## config.mk

```make
export PLATFORM = ihp-sg13g2
export DESIGN_NAME = serial_adder
export DESIGN_NICKNAME = d
export VERILOG_FILES = /design/src/rtl/serial_adder_pkg.sv /design/src/rtl/full_adder.sv /design/src/rtl/serial_adder.sv
export SDC_FILE = /design/constraint.sdc
export NUM_CORES = 1
export LEC_CHECK = 0
export ABC_AREA = 1
export BUFFER_PORTS_ARGS = -buffer_cell sg13g2_buf_2
export CELL_PAD_IN_SITES_DETAIL_PLACEMENT = 1
export CELL_PAD_IN_SITES_GLOBAL_PLACEMENT = 2
export CORE_ASPECT_RATIO = 1.75
export CORE_MARGIN = 20
export CORE_UTILIZATION = 33
export CTS_CLUSTER_SIZE = 4
export DETAILED_ROUTE_END_ITERATION = 16
export PLACE_DENSITY = 0.82
export SETUP_SLACK_MARGIN = 0.15
export SLEW_MARGIN = 20
export SYNTH_ARGS = -nofsm -noshare
export SYNTH_HDL_FRONTEND = slang
export SYNTH_SLANG_ARGS = --single-unit
```

## constraint.sdc

```tcl
create_clock -name clk -period 0.8 [get_ports clk]
set_clock_uncertainty 0.1 [all_clocks]
set_input_delay 0.16 -clock clk [delete_from_list [all_inputs] [get_ports clk]]
set_output_delay 0.16 -clock clk [all_outputs]
set_load 0.1 [all_outputs]
```

## src/rtl/serial_adder_pkg.sv

```systemverilog
// Shared types and defaults for the bit-serial adder.
package serial_adder_pkg;

    typedef enum logic [1:0] {IDLE, RUN, DONE} sa_state_e;

    localparam int SA_DEFAULT_WIDTH = 8;

endpackage

```

## src/rtl/full_adder.sv

```systemverilog
// Single-bit full adder cell driven one bit per clock by serial_adder.
module full_adder (
    input  logic a,
    input  logic b,
    input  logic c_in,
    output logic s,
    output logic c_out
);

    assign s     = a ^ b ^ c_in;
    assign c_out = (a & b) | (a & c_in) | (b & c_in);

endmodule

```

## src/rtl/serial_adder.sv

```systemverilog
// Bit-serial WIDTH-bit adder: LSB-first through one full_adder with a registered carry.
// Optional signed-overflow output enabled by defining SERIAL_ADDER_OVF_EN.
module serial_adder
    import serial_adder_pkg::*;
#(
    parameter int WIDTH = SA_DEFAULT_WIDTH
) (
    input  logic             clk,
    input  logic             rst_n,
    input  logic             in_valid,
    output logic             in_ready,
    input  logic [WIDTH-1:0] a,
    input  logic [WIDTH-1:0] b,
    input  logic             c_in,
    output logic             out_valid,
    input  logic             out_ready,
    output logic [WIDTH-1:0] sum,
    output logic             c_out,
    output logic             busy
`ifdef SERIAL_ADDER_OVF_EN
    ,
    output logic             ovf
`endif
);

    localparam int              CNT_W = $clog2(WIDTH + 1);
    localparam logic [CNT_W-1:0] LAST = CNT_W'(WIDTH - 1);

    sa_state_e        state;
    logic [CNT_W-1:0] cnt;
    logic             carry;
    logic [WIDTH-1:0] a_sh;
    logic [WIDTH-1:0] b_sh;
    logic             fa_s;
    logic             fa_c;

    full_adder u_full_adder (
        .a     (a_sh[0]),
        .b     (b_sh[0]),
        .c_in  (carry),
        .s     (fa_s),
        .c_out (fa_c)
    );

    // sum doubles as the result shift register: bits enter at the MSB and
    // arrive at their final position after WIDTH shifts.
    always_ff @(posedge clk or negedge rst_n) begin
        if (!rst_n) begin
            state     <= IDLE;
            in_ready  <= 1'b1;
            out_valid <= 1'b0;
            busy      <= 1'b0;
            cnt       <= '0;
            carry     <= 1'b0;
            a_sh      <= '0;
            b_sh      <= '0;
            sum       <= '0;
            c_out     <= 1'b0;
`ifdef SERIAL_ADDER_OVF_EN
            ovf       <= 1'b0;
`endif
        end else begin
            case (state)
                IDLE: begin
                    if (in_valid && in_ready) begin
                        a_sh     <= a;
                        b_sh     <= b;
                        carry    <= c_in;
                        cnt      <= '0;
                        in_ready <= 1'b0;
                        busy     <= 1'b1;
                        state    <= RUN;
                    end
                end
                RUN: begin
                    sum   <= {fa_s, sum[WIDTH-1:1]};
                    carry <= fa_c;
                    a_sh  <= a_sh >> 1;
                    b_sh  <= b_sh >> 1;
                    cnt   <= cnt + CNT_W'(1);
                    if (cnt == LAST) begin
                        c_out     <= fa_c;
`ifdef SERIAL_ADDER_OVF_EN
                        // carry still holds the carry into the MSB this cycle
                        ovf       <= carry ^ fa_c;
`endif
                        out_valid <= 1'b1;
                        state     <= DONE;
                    end
                end
                DONE: begin
                    if (out_ready) begin
                        out_valid <= 1'b0;
                        busy      <= 1'b0;
                        in_ready  <= 1'b1;
                        state     <= IDLE;
                    end
                end
                default: state <= IDLE;
            endcase
        end
    end

endmodule
```

==> results of run 1 <==
## what timing repair did
item,CTS,global route
hold endpoints to repair,2,2
endpoints found under the setup margin,47,47
gates resized for setup,67,11
setup buffers,21,3
pin swaps,13,12
## through the flow
stage	hold WS (ns)	setup slack [ns]	cells	utilization, %	power, uW
after floorplan	0.157	-0.0909	183	-	7170
after global placement	0.181	-0.133	241	40.9	7660
after detailed placement	0.183	-0.140	241	40.9	7760
after CTS	-0.0140	-0.125	278	52.4	10900
after global routing	-0.0173	-0.232	282	53.7	11700
final	0.0124	-0.191	282	53.7	11100
## cells in the final DEF, fill, tap and decap left out
| cell | n |
|---|---|
| buf_1 | 34 |
| buf_2 | 27 |
| o21ai_1 | 24 |
| nor2_2 | 21 |
| inv_1 | 20 |
| dfrbpq_1 | 20 |
| buf_16 | 19 |
| nand2_1 | 18 |
| a21oi_2 | 17 |
| nand2b_1 | 16 |
| dfrbpq_2 | 15 |
| nand2_2 | 12 |
| buf_8 | 11 |
| buf_4 | 10 |
| nand3_1 | 8 |
| a21oi_1 | 3 |
| inv_8 | 2 |
| inv_4 | 1 |
| nor3_2 | 1 |
| nor2b_2 | 1 |
| mux2_1 | 1 |
| dlygate4sd3_1 | 1 |
## registers in the layout, summed over array words and instances (netlist names)
| name | flops |
|---|---|
| busy | 1 |
| b_sh | 8 |
| c_out | 1 |
| carry | 1 |
| out_valid | 1 |
| a_sh | 8 |
| sum | 8 |
| in_ready | 1 |
| cnt | 4 |
| state | 2 |
## per-layer routing
layer   up-vias  share of wire [%]  track usage (%)
Metal5        -                  0                0
Metal3       12                 34             6.32
Metal1      814                  -                -
Metal2      668                 64             16.2
Metal4        0                1.3                0
## worst register-to-register path, stage delays in order (launching register included)
cell and delay (ns):
dfrbpq_2 0.21, inv_4 0.03, buf_1 0.07, buf_1 0.09, buf_2 0.10, nand2_2 0.13, nor2b_2 0.07, nand2_1 0.05
nand2_1 0.03
## power groups by stage
| stage | Combinational (uW) | Clock [uW] | Sequential, uW |
|---|---|---|---|
| 4_1_cts | 5960 | 925 | 3990 |
| 6_report | 6220 | 908 | 4000 |
| 3_3_place_gp | 3750 | 0 | 3910 |
| 2_1_floorplan | 2400 | 0 | 4770 |
| 5_1_grt | 6610 | 1030 | 4050 |
| 3_5_place_dp | 3840 | 0 | 3930 |
## final cells by class
cell class                 count  area [um2]
sequential                    35        1740
inverter                      18         129
timing repair buffer          91        1630
clock buffer                  11         145
clock inverter                 5        27.2
multi-input combinational    122        1250
fill                         573        4240
## logic make-up after synthesis
kind of cell | share of synthesized area [%]
muxes | 0.573
AOI/OAI and AO/OA | 15.0
and+or+nand+nor | 21.1
buffers and inverters | 9.22
DFF | 54.1
## worst paths after layout
kind,from,endpoint
min in group asynchronous,rst_n,out_valid$_DFFE_PN0P_
max in group asynchronous,rst_n,sum[6]$_DFFE_PN0P_
setup reg to reg,state[1]$_DFFE_PN0P_,carry$_DFFE_PN0P_
setup / recovery,state[1]$_DFFE_PN0P_,carry$_DFFE_PN0P_
hold / removal,a[7],a_sh[7]$_DFFE_PN0P_
hold reg to reg,a_sh[1]$_DFFE_PN0P_,a_sh[1]$_DFFE_PN0P_
==> flow_summary.yaml, run 1 <==
timing:
  slew_headroom_pct: 94.4
  achievable-frequency_mhz: 1010
  max_slew.worst_pin.slew_ns: 0.140
  part_of_the_cycle_the_worst_path_needs_pct: 124
  setup_ws_ns: -0.191
  final_hold_viol_count: 0
  grt_setup_unrepaired: "true"
  setup_viol: 38
  final_critical_path_required_period_ns: 0.991
  drv_fanout: 0
  finalMaxSlewViolations: 0
  setup-tns-final_ns: -4.10
clocking:
  clock-sinks: 35
  clock_tree_from_tritoncts: "done"
  htreeDepth: 3
  cts_made_buffers: 9
  clock_network_latency_to_the_later_pin_of_the_worst_skew_pair_ns: 0.23
  clock_pin_slew_worst_setup_and_hold_paths_ns: 0.04
  cts_max_path_buffers: 2
  clock-root-buffer: "buf_4"
worst_setup_path:
  worstPathRequired_ns: 0.81
  cp.buffers_inverters: 4
  cp-end-kind: "register"
  startpoint_type: "register"
  r2r_cells: 8
  critical_path_depth: 8
  cp_slowest_cell: "dfrbpq_2"
  cp_max_fo: 5
  critical_path_cell_by_cell: "inv_4 -> buf_1 -> buf_1 -> buf_2 -> nand2_2 -> nor2b_2 -> nand2_1 -> nand2_1"
  critical_path_arrival_ns: 1.01
  cp_top_family: "buffers and inverters"
  crit_type: "reg2reg"
  critical-path-max-stage-delay_ns: 0.21
  ff2ff_setup_slack_ns: -0.19
synth:
  synth.most_common_cell: "dfrbpq_1"
  syn-num-nets: 204
  yosys_warnings: 1
  ys_seq_area_share_pct: 54.1
  synth_top_area_share_pct: 54.1
  ys_top_cells_by_count: "dfrbpq_1, nand2_1, o21ai_1, nand2b_1, inv_1"
  top_cell_type_by_total_area_after_synthesis: "dfrbpq_1"
  number_of_synthesized_register_bits: 35
  synthCells: 183
  synthesis.area_um2: 3170
  synth.distinct_cells: 19
  postSynthAreaPerCell_um2: 17.3
  synth_top_flop_cell: "dfrbpq_1"
  synth.top_cells.by_area: "dfrbpq_1, o21ai_1, a21oi_2, nand2_1, buf_8"
route:
  vias_per_cell: 5.30
  ant_nets: 0
  initialDrtViolationCount: 53
  drt_drc_violations_left: 0
  metal3_wirelength_from_detailed_routing_mm: 2.42
  metal4_wirelength_um: 93
  dr_total_vias: 1494
  metal2Wirelength_mm: 4.53
  drt-wirelength-per-cell_um: 25.0
  wirelength_mm: 7.04
  drt_pre_antenna_iters: 4
floorplan:
  floorplan.initialDensity_pct: 34.6
  die_width_um: 114
  ios: 33
  die_height_um: 170
  well_tap_count: 0
  design.core.area_um2: 9160
  placementRows: 33
  die-area_um2: 19300
placed_design:
  hpwlAfterDp_mm: 4.62
  port_buffers: 32
  place_area_um2: 3740
  place.gp.congestion: 0.486
worst_hold_path:
  hold_depth: 3
  hold_path.class: "in2reg"
global_route:
  grt_max_degree: 9
  grt_first_pass_wirelength_mm: 10.7
  antenna_found_initial: 0
  grt.overflow.total: 0
  vias_in_the_first_global_route: 1588
  total_track_usage_pct: 5.35
power_and_ir_drop:
  max-vdd-ir-drop_uv: 16300
  power_switching_share_pct: 34.2
  combinational_cell_fraction_of_total_power_pct: 55.9
  net-switching-power_uw: 3800
  p_leak_uw: 0.294
  cellInternalPower_uw: 7320
  power_per_cell_area_nw_per_um2: 2260
  p_clk_share_pct: 8.2
  seqPwrFrac_pct: 35.9
cells_and_area:
  area_overhead_of_the_layout_relative_to_synthesis_pct: 55.3
  finish.instance_area_um2: 4920
  number_of_antenna_diodes: 0
  nets: 298
  fraction_of_layout_cells_with_a_size_suffix_above_1_pct: 48.6
job:
  drv.max_cap_violation_count: 0
status:
  violated_checks: "negative setup slack"
  run_status: "finished, violations left"
No activity file was read; power rests on OpenSTA's default activity.
==> run 2, diff against run 1 <==
--- a/config.mk
+++ b/config.mk
@@ -6,15 +6,15 @@
 export NUM_CORES = 1
 export LEC_CHECK = 0
 export ABC_AREA = 1
-export BUFFER_PORTS_ARGS = -buffer_cell sg13g2_buf_2
 export CELL_PAD_IN_SITES_DETAIL_PLACEMENT = 1
 export CELL_PAD_IN_SITES_GLOBAL_PLACEMENT = 2
 export CORE_ASPECT_RATIO = 1.75
 export CORE_MARGIN = 20
-export CORE_UTILIZATION = 33
+export CORE_UTILIZATION = 35
 export CTS_CLUSTER_SIZE = 4
 export DETAILED_ROUTE_END_ITERATION = 16
-export PLACE_DENSITY = 0.82
+export DONT_BUFFER_PORTS = 1
+export PLACE_DENSITY_LB_ADDON = 0.1
 export SETUP_SLACK_MARGIN = 0.15
 export SLEW_MARGIN = 20
 export SYNTH_ARGS = -nofsm -noshare
==> flow_summary.yaml, run 2 (synthesis gave the netlist of run 1 again) <==
status:
  run_status: "finished, violations left"
  violated_checks: "negative hold slack, negative setup slack"
cells_and_area:
  area_overhead_of_the_layout_relative_to_synthesis_pct: 45.5
  reg.largest.list: "a_sh (8), b_sh (8), sum (8)"
  num-fill-cells: 554
  fraction_of_layout_cells_with_a_size_suffix_above_1_pct: 44.0
  multi_input_comb_area_um2: 1230
  postLayoutCoreUtil_pct: 53.3
  number_of_antenna_diodes: 0
  nets: 273
  area_used_by_sequential_logic_in_the_layout_um2: 1740
  final_common_cell: "buf_1"
  most-common-layout-cells: "buf_1, o21ai_1, inv_1, dfrbpq_1, nor2_2"
  finish.instance_area_um2: 4610
power_and_ir_drop:
  net-switching-power_uw: 3760
  max-vdd-ir-drop_uv: 14600
  cellInternalPower_uw: 7150
  p_clk_share_pct: 8.4
  combinational_cell_fraction_of_total_power_pct: 54.9
  p_leak_uw: 0.275
  fin_total_pwr_uw: 10900
  power_per_cell_area_nw_per_um2: 2370
  seqPwrFrac_pct: 36.7
  power_switching_share_pct: 34.5
timing:
  grt_setup_unrepaired: "true"
  drv_fanout: 0
  finalHoldWorstSlack_ns: -0.0810
  setup_viol: 38
  finalMaxSlewViolations: 0
  final_hold_viol_count: 36
  max_slew.worst_pin.slew_ns: 0.157
  final_critical_path_required_period_ns: 0.919
  slew_headroom_pct: 93.7
  setup_ws_ns: -0.119
  achievable-frequency_mhz: 1090
  part_of_the_cycle_the_worst_path_needs_pct: 115
floorplan:
  die_height_um: 166
  design.core.area_um2: 8650
  floorplan.initialDensity_pct: 36.6
  die-area_um2: 18600
  placementRows: 32
  ios: 33
  well_tap_count: 0
  die_width_um: 112
placed_design:
  port_buffers: 0
  place_area_um2: 3680
  place.gp.congestion: 0.493
  hpwlAfterDp_mm: 4.72
  place_ws_ns: -0.125
clocking:
  clock_pin_slew_worst_setup_and_hold_paths_ns: 0.05
  clock_network_latency_to_the_later_pin_of_the_worst_skew_pair_ns: 0.24
  cts_made_buffers: 9
  clock-root-buffer: "buf_4"
  clock_tree_from_tritoncts: "done"
  clock-sinks: 35
  post_cts_hold_buffer_count: 2
  cts_max_path_buffers: 2
  htreeDepth: 3
global_route:
  vias_in_the_first_global_route: 1567
  total_track_usage_pct: 5.41
  grt_first_pass_wirelength_mm: 10.6
  grt.overflow.total: 0
  antenna_found_initial: 0
  grt_max_degree: 36
worst_setup_path:
  critical_path_cell_by_cell: "nand2_2 -> buf_8 -> buf_8 -> o21ai_1 -> a21oi_2"
  cp_common_cell: "buf_8"
  setup.worst_path.start: "state[0]$_DFFE_PN0P_"
  cp_slowest_cell: "dfrbpq_2"
  crit_type: "reg2reg"
  cp_max_fo: 7
  worstPathRequired_ns: 0.82
  rr_startpoint: "state[0]$_DFFE_PN0P_"
  critical_path_arrival_ns: 0.94
  startpoint_type: "register"
  critical-path-max-stage-delay_ns: 0.22
  cp-end-kind: "register"
route:
  wirelength_mm: 6.75
  drt_drc_violations_left: 0
  drt-wirelength-per-cell_um: 26.3
  vias_per_cell: 5.51
  dr_total_vias: 1416
  drt_pre_antenna_iters: 4
  ant_nets: 0
  initialDrtViolationCount: 88
job:
  drv.max_cap_violation_count: 0
worst_hold_path:
  hold_path.class: "in2async"
## run 2: cell count changes in the layout (fill, tap and decap cells not counted)
cell and change:
nor2b_2 -1, buf_4 +2, dlygate4sd3_1 +1, buf_1 -6, buf_16 -1, a21oi_1 +1
buf_2 -17, nor2_1 +2, a21oi_2 -1, buf_8 -4, nor2b_1 +1, nor2_2 -2
## run 2: cell type report
| class | instances | area share, % |
|---|---|---|
| Clock buffer | 11 | 3.15 |
| Clock inverter | 5 | 0.590 |
| Inverter | 18 | 2.79 |
| Multi-Input combinational cell | 122 | 26.7 |
| Sequential cell | 35 | 37.8 |
| Timing Repair Buffer | 66 | 29.0 |
## run 2: path summary, 6_finish.rpt
path / slack, ns / cells past startpoint / end
setup / recovery: -0.12 / 5 / b_sh[5]$_DFFE_PN0P_
hold / removal: -0.08 / 0 / cnt[0]$_DFFE_PN0P_
setup reg to reg: -0.12 / 5 / b_sh[5]$_DFFE_PN0P_
hold reg to reg: 0.19 / 2 / b_sh[7]$_DFFE_PN0P_
max in group asynchronous: 0.65 / 0 / a_sh[5]$_DFFE_PN0P_
min in group clk: -0.01 / 3 / state[1]$_DFFE_PN0P_
## run 2: per-layer routing
layer / part of all wire [%] / vias to the layer above / track usage (%) / wire (um)
Metal2: 65 / 647 / 16.4 / 4370
Metal4: 0.30 / 0 / 0 / 20
Metal1: - / 761 / - / -
Metal3: 35 / 8 / 6.48 / 2370
Metal5: 0 / - / 0 / 0
## run 2: stage by stage
step	hold WS, ns	TNS, ns	cells
detailed placement	0.179	-2.13	219
finish	-0.0810	-2.59	257
global route	-0.0896	-4.87	257
global placement	0.172	-1.21	219
CTS	-0.0636	-2.91	253
floorplan	0.157	-1.44	183
## run 2: power groups by stage
| stage | Clock (uW) | Combinational [uW] | Sequential [uW] |
|---|---|---|---|
| finish | 916 | 5990 | 4010 |
| global route | 1010 | 6360 | 4060 |
| detailed placement | 0 | 4330 | 3970 |
| CTS | 932 | 5750 | 4000 |
| floorplan | 0 | 2400 | 4770 |
| global placement | 0 | 4160 | 3930 |
## run 2: timing repair
item,in CTS,in global routing
pin swaps,5,6
setup buffers,16,4
endpoints found under the setup margin,47,47
resized for setup,39,11
hold endpoints to repair,38,36
## run 2: critical path: cells and delay by family (launching register included)
| kind | cells | cell delay [ns] |
|---|---|---|
| AOI/OAI and AO/OA | 2 | 0.21 |
| and+or+nand+nor | 1 | 0.08 |
| DFF | 1 | 0.22 |
| buffers and inverters | 2 | 0.19 |
==> run 3, diff against run 2 <==
--- a/config.mk
+++ b/config.mk
@@ -10,7 +10,7 @@
 export CELL_PAD_IN_SITES_GLOBAL_PLACEMENT = 2
 export CORE_ASPECT_RATIO = 1.75
 export CORE_MARGIN = 20
-export CORE_UTILIZATION = 35
+export CORE_UTILIZATION = 37
 export CTS_CLUSTER_SIZE = 4
 export DETAILED_ROUTE_END_ITERATION = 16
 export DONT_BUFFER_PORTS = 1
==> constraint.sdc (replaced) <==
create_clock -name clk -period 0.8 [get_ports clk]
set_clock_uncertainty 0.1 [all_clocks]
set_input_delay 0.2 -clock clk [delete_from_list [all_inputs] [get_ports clk]]
set_output_delay 0.2 -clock clk [all_outputs]
set_load 0.1 [all_outputs]
==> flow_summary.yaml, run 3 (synthesis gave the netlist of run 1 again) <==
status:
  run_status: "finished, violations left"
  violated_checks: "negative hold slack, negative setup slack"
cells_and_area:
  final_common_cell: "buf_1"
  reg.largest.list: "a_sh (8), b_sh (8), sum (8)"
  finalNonFillerCells: 253
  most-common-layout-cells: "buf_1, o21ai_1, inv_1, nor2_2"
  nets: 269
  area_overhead_of_the_layout_relative_to_synthesis_pct: 46.6
  number_of_antenna_diodes: 0
  fraction_of_layout_cells_with_a_size_suffix_above_1_pct: 47.0
power_and_ir_drop:
  power_per_cell_area_nw_per_um2: 2370
  p_leak_uw: 0.245
  max-vdd-ir-drop_uv: 19100
timing:
  grt_setup_unrepaired: "true"
  setup_viol: 47
  drv_fanout: 0
  setup_ws_ns: -0.134
  slew_headroom_pct: 94.1
  achievable-frequency_mhz: 1070
  part_of_the_cycle_the_worst_path_needs_pct: 117
  max_slew.worst_pin.slew_ns: 0.148
  finalMaxSlewViolations: 0
  finalHoldWorstSlack_ns: -0.0316
  final_critical_path_required_period_ns: 0.934
  final_hold_viol_count: 36
clocking:
  clock_network_latency_to_the_later_pin_of_the_worst_skew_pair_ns: 0.23
  clock_pin_slew_worst_setup_and_hold_paths_ns: 0.04
  cts_max_path_buffers: 2
  clock-sinks: 35
  clock_tree_from_tritoncts: "done"
  cts_made_buffers: 9
  htreeDepth: 3
  clock-root-buffer: "buf_4"
placed_design:
  place_ws_ns: -0.136
  dpl.cell_count: 216
  port_buffers: 0
  hpwlAfterDp_mm: 4.48
  place.gp.congestion: 0.498
floorplan:
  design.core.area_um2: 8160
  floorplan.initialDensity_pct: 38.8
  die_width_um: 110
  ios: 33
  placementRows: 31
  die_height_um: 162
  die-area_um2: 17900
  well_tap_count: 0
worst_setup_path:
  worstPathRequired_ns: 0.81
  startpoint_type: "register"
  cp_max_fo: 6
  ff2ff_setup_slack_ns: -0.13
  r2r_cells: 8
  cp-end-kind: "register"
  critical_path_arrival_ns: 0.95
  crit_type: "reg2reg"
  rr_startpoint: "state[1]$_DFFE_PN0P_"
  reg2reg_to: "carry$_DFFE_PN0P_"
global_route:
  total_track_usage_pct: 5.37
  antenna_found_initial: 0
  grt_max_degree: 36
  vias_in_the_first_global_route: 1485
  grt_first_pass_wirelength_mm: 10.1
  grt.overflow.total: 0
worst_hold_path:
  hold_path.class: "in2async"
route:
  initialDrtViolationCount: 77
  vias_per_cell: 5.42
  drt_pre_antenna_iters: 4
  dr_total_vias: 1372
  drt_drc_violations_left: 0
  ant_nets: 0
  drt-wirelength-per-cell_um: 25.1
  wirelength_mm: 6.34
job:
  drv.max_cap_violation_count: 0
-- run 3: changes by cell type in the layout (fill, tap and decap cells not counted), sizes merged --
cell and change:
dlygate4sd3 -1, buf -3
-- run 3: per-layer routing --
metal	vias to the layer above	routed length, um	GRT usage [%]
Metal1	755	-	-
Metal2	611	4050	16.2
Metal3	6	2250	6.64
Metal4	0	35	0.0272
Metal5	-	0	0
-- run 3: critical path, cell delays in order, from the launching register on --
cell	delay, ns
dfrbpq_2	0.21
inv_4	0.03
nand2_2	0.07
buf_8	0.10
buf_16	0.08
nand2b_1	0.04
nor2b_2	0.11
nand2_2	0.05
nand2_1	0.03
-- run 3: how the worst max path moves through the flow --
stage                              start             endpoint
finish              state[1]$_DFFE_PN0P_    carry$_DFFE_PN0P_
global route        state[1]$_DFFE_PN0P_  b_sh[7]$_DFFE_PN0P_
CTS                 in_ready$_DFFE_PN1P_             in_ready
detailed placement  state[0]$_DFFE_PN0P_    carry$_DFFE_PN0P_
global placement    state[0]$_DFFE_PN0P_    carry$_DFFE_PN0P_
floorplan           in_ready$_DFFE_PN1P_  a_sh[0]$_DFFE_PN0P_
-- run 3: area by class of cell --
cell class,instances,area (um2)
flip-flops and latches,35,1750
fillers,507,3510
clock inverters,5,27.2
repair buffers,62,1330
inverters,18,145
multi-input cells,122,1260
clock buffers,11,145
-- run 3: stage by stage --
step	total power (uW)	TNS [ns]	hold WS [ns]	util, %	instance area [um2]
CTS	10900	-3.69	-0.0314	55.9	4560
floorplan	7170	-1.44	0.170	-	3320
global route	11500	-5.81	-0.0527	57.0	4640
finish	11000	-3.52	-0.0316	57.0	4640
detailed placement	8310	-2.94	0.185	45.3	3690
global placement	8120	-1.77	0.182	45.3	3690
-- run 3: power breakdown --
group | switching, uW | internal [uW]
logic | 2880 | 3240
registers | 421 | 3560
clock network | 424 | 458
-- run 3: repair_timing --
| item | CTS | global route |
|---|---|---|
| endpoints found under the hold margin | 37 | 34 |
| resized for setup | 45 | 12 |
| setup buffers | 18 | 2 |
| endpoints found under the setup margin | 47 | 47 |
| pin swaps | 11 | 9 |
| gates cloned | 0 | 0 |
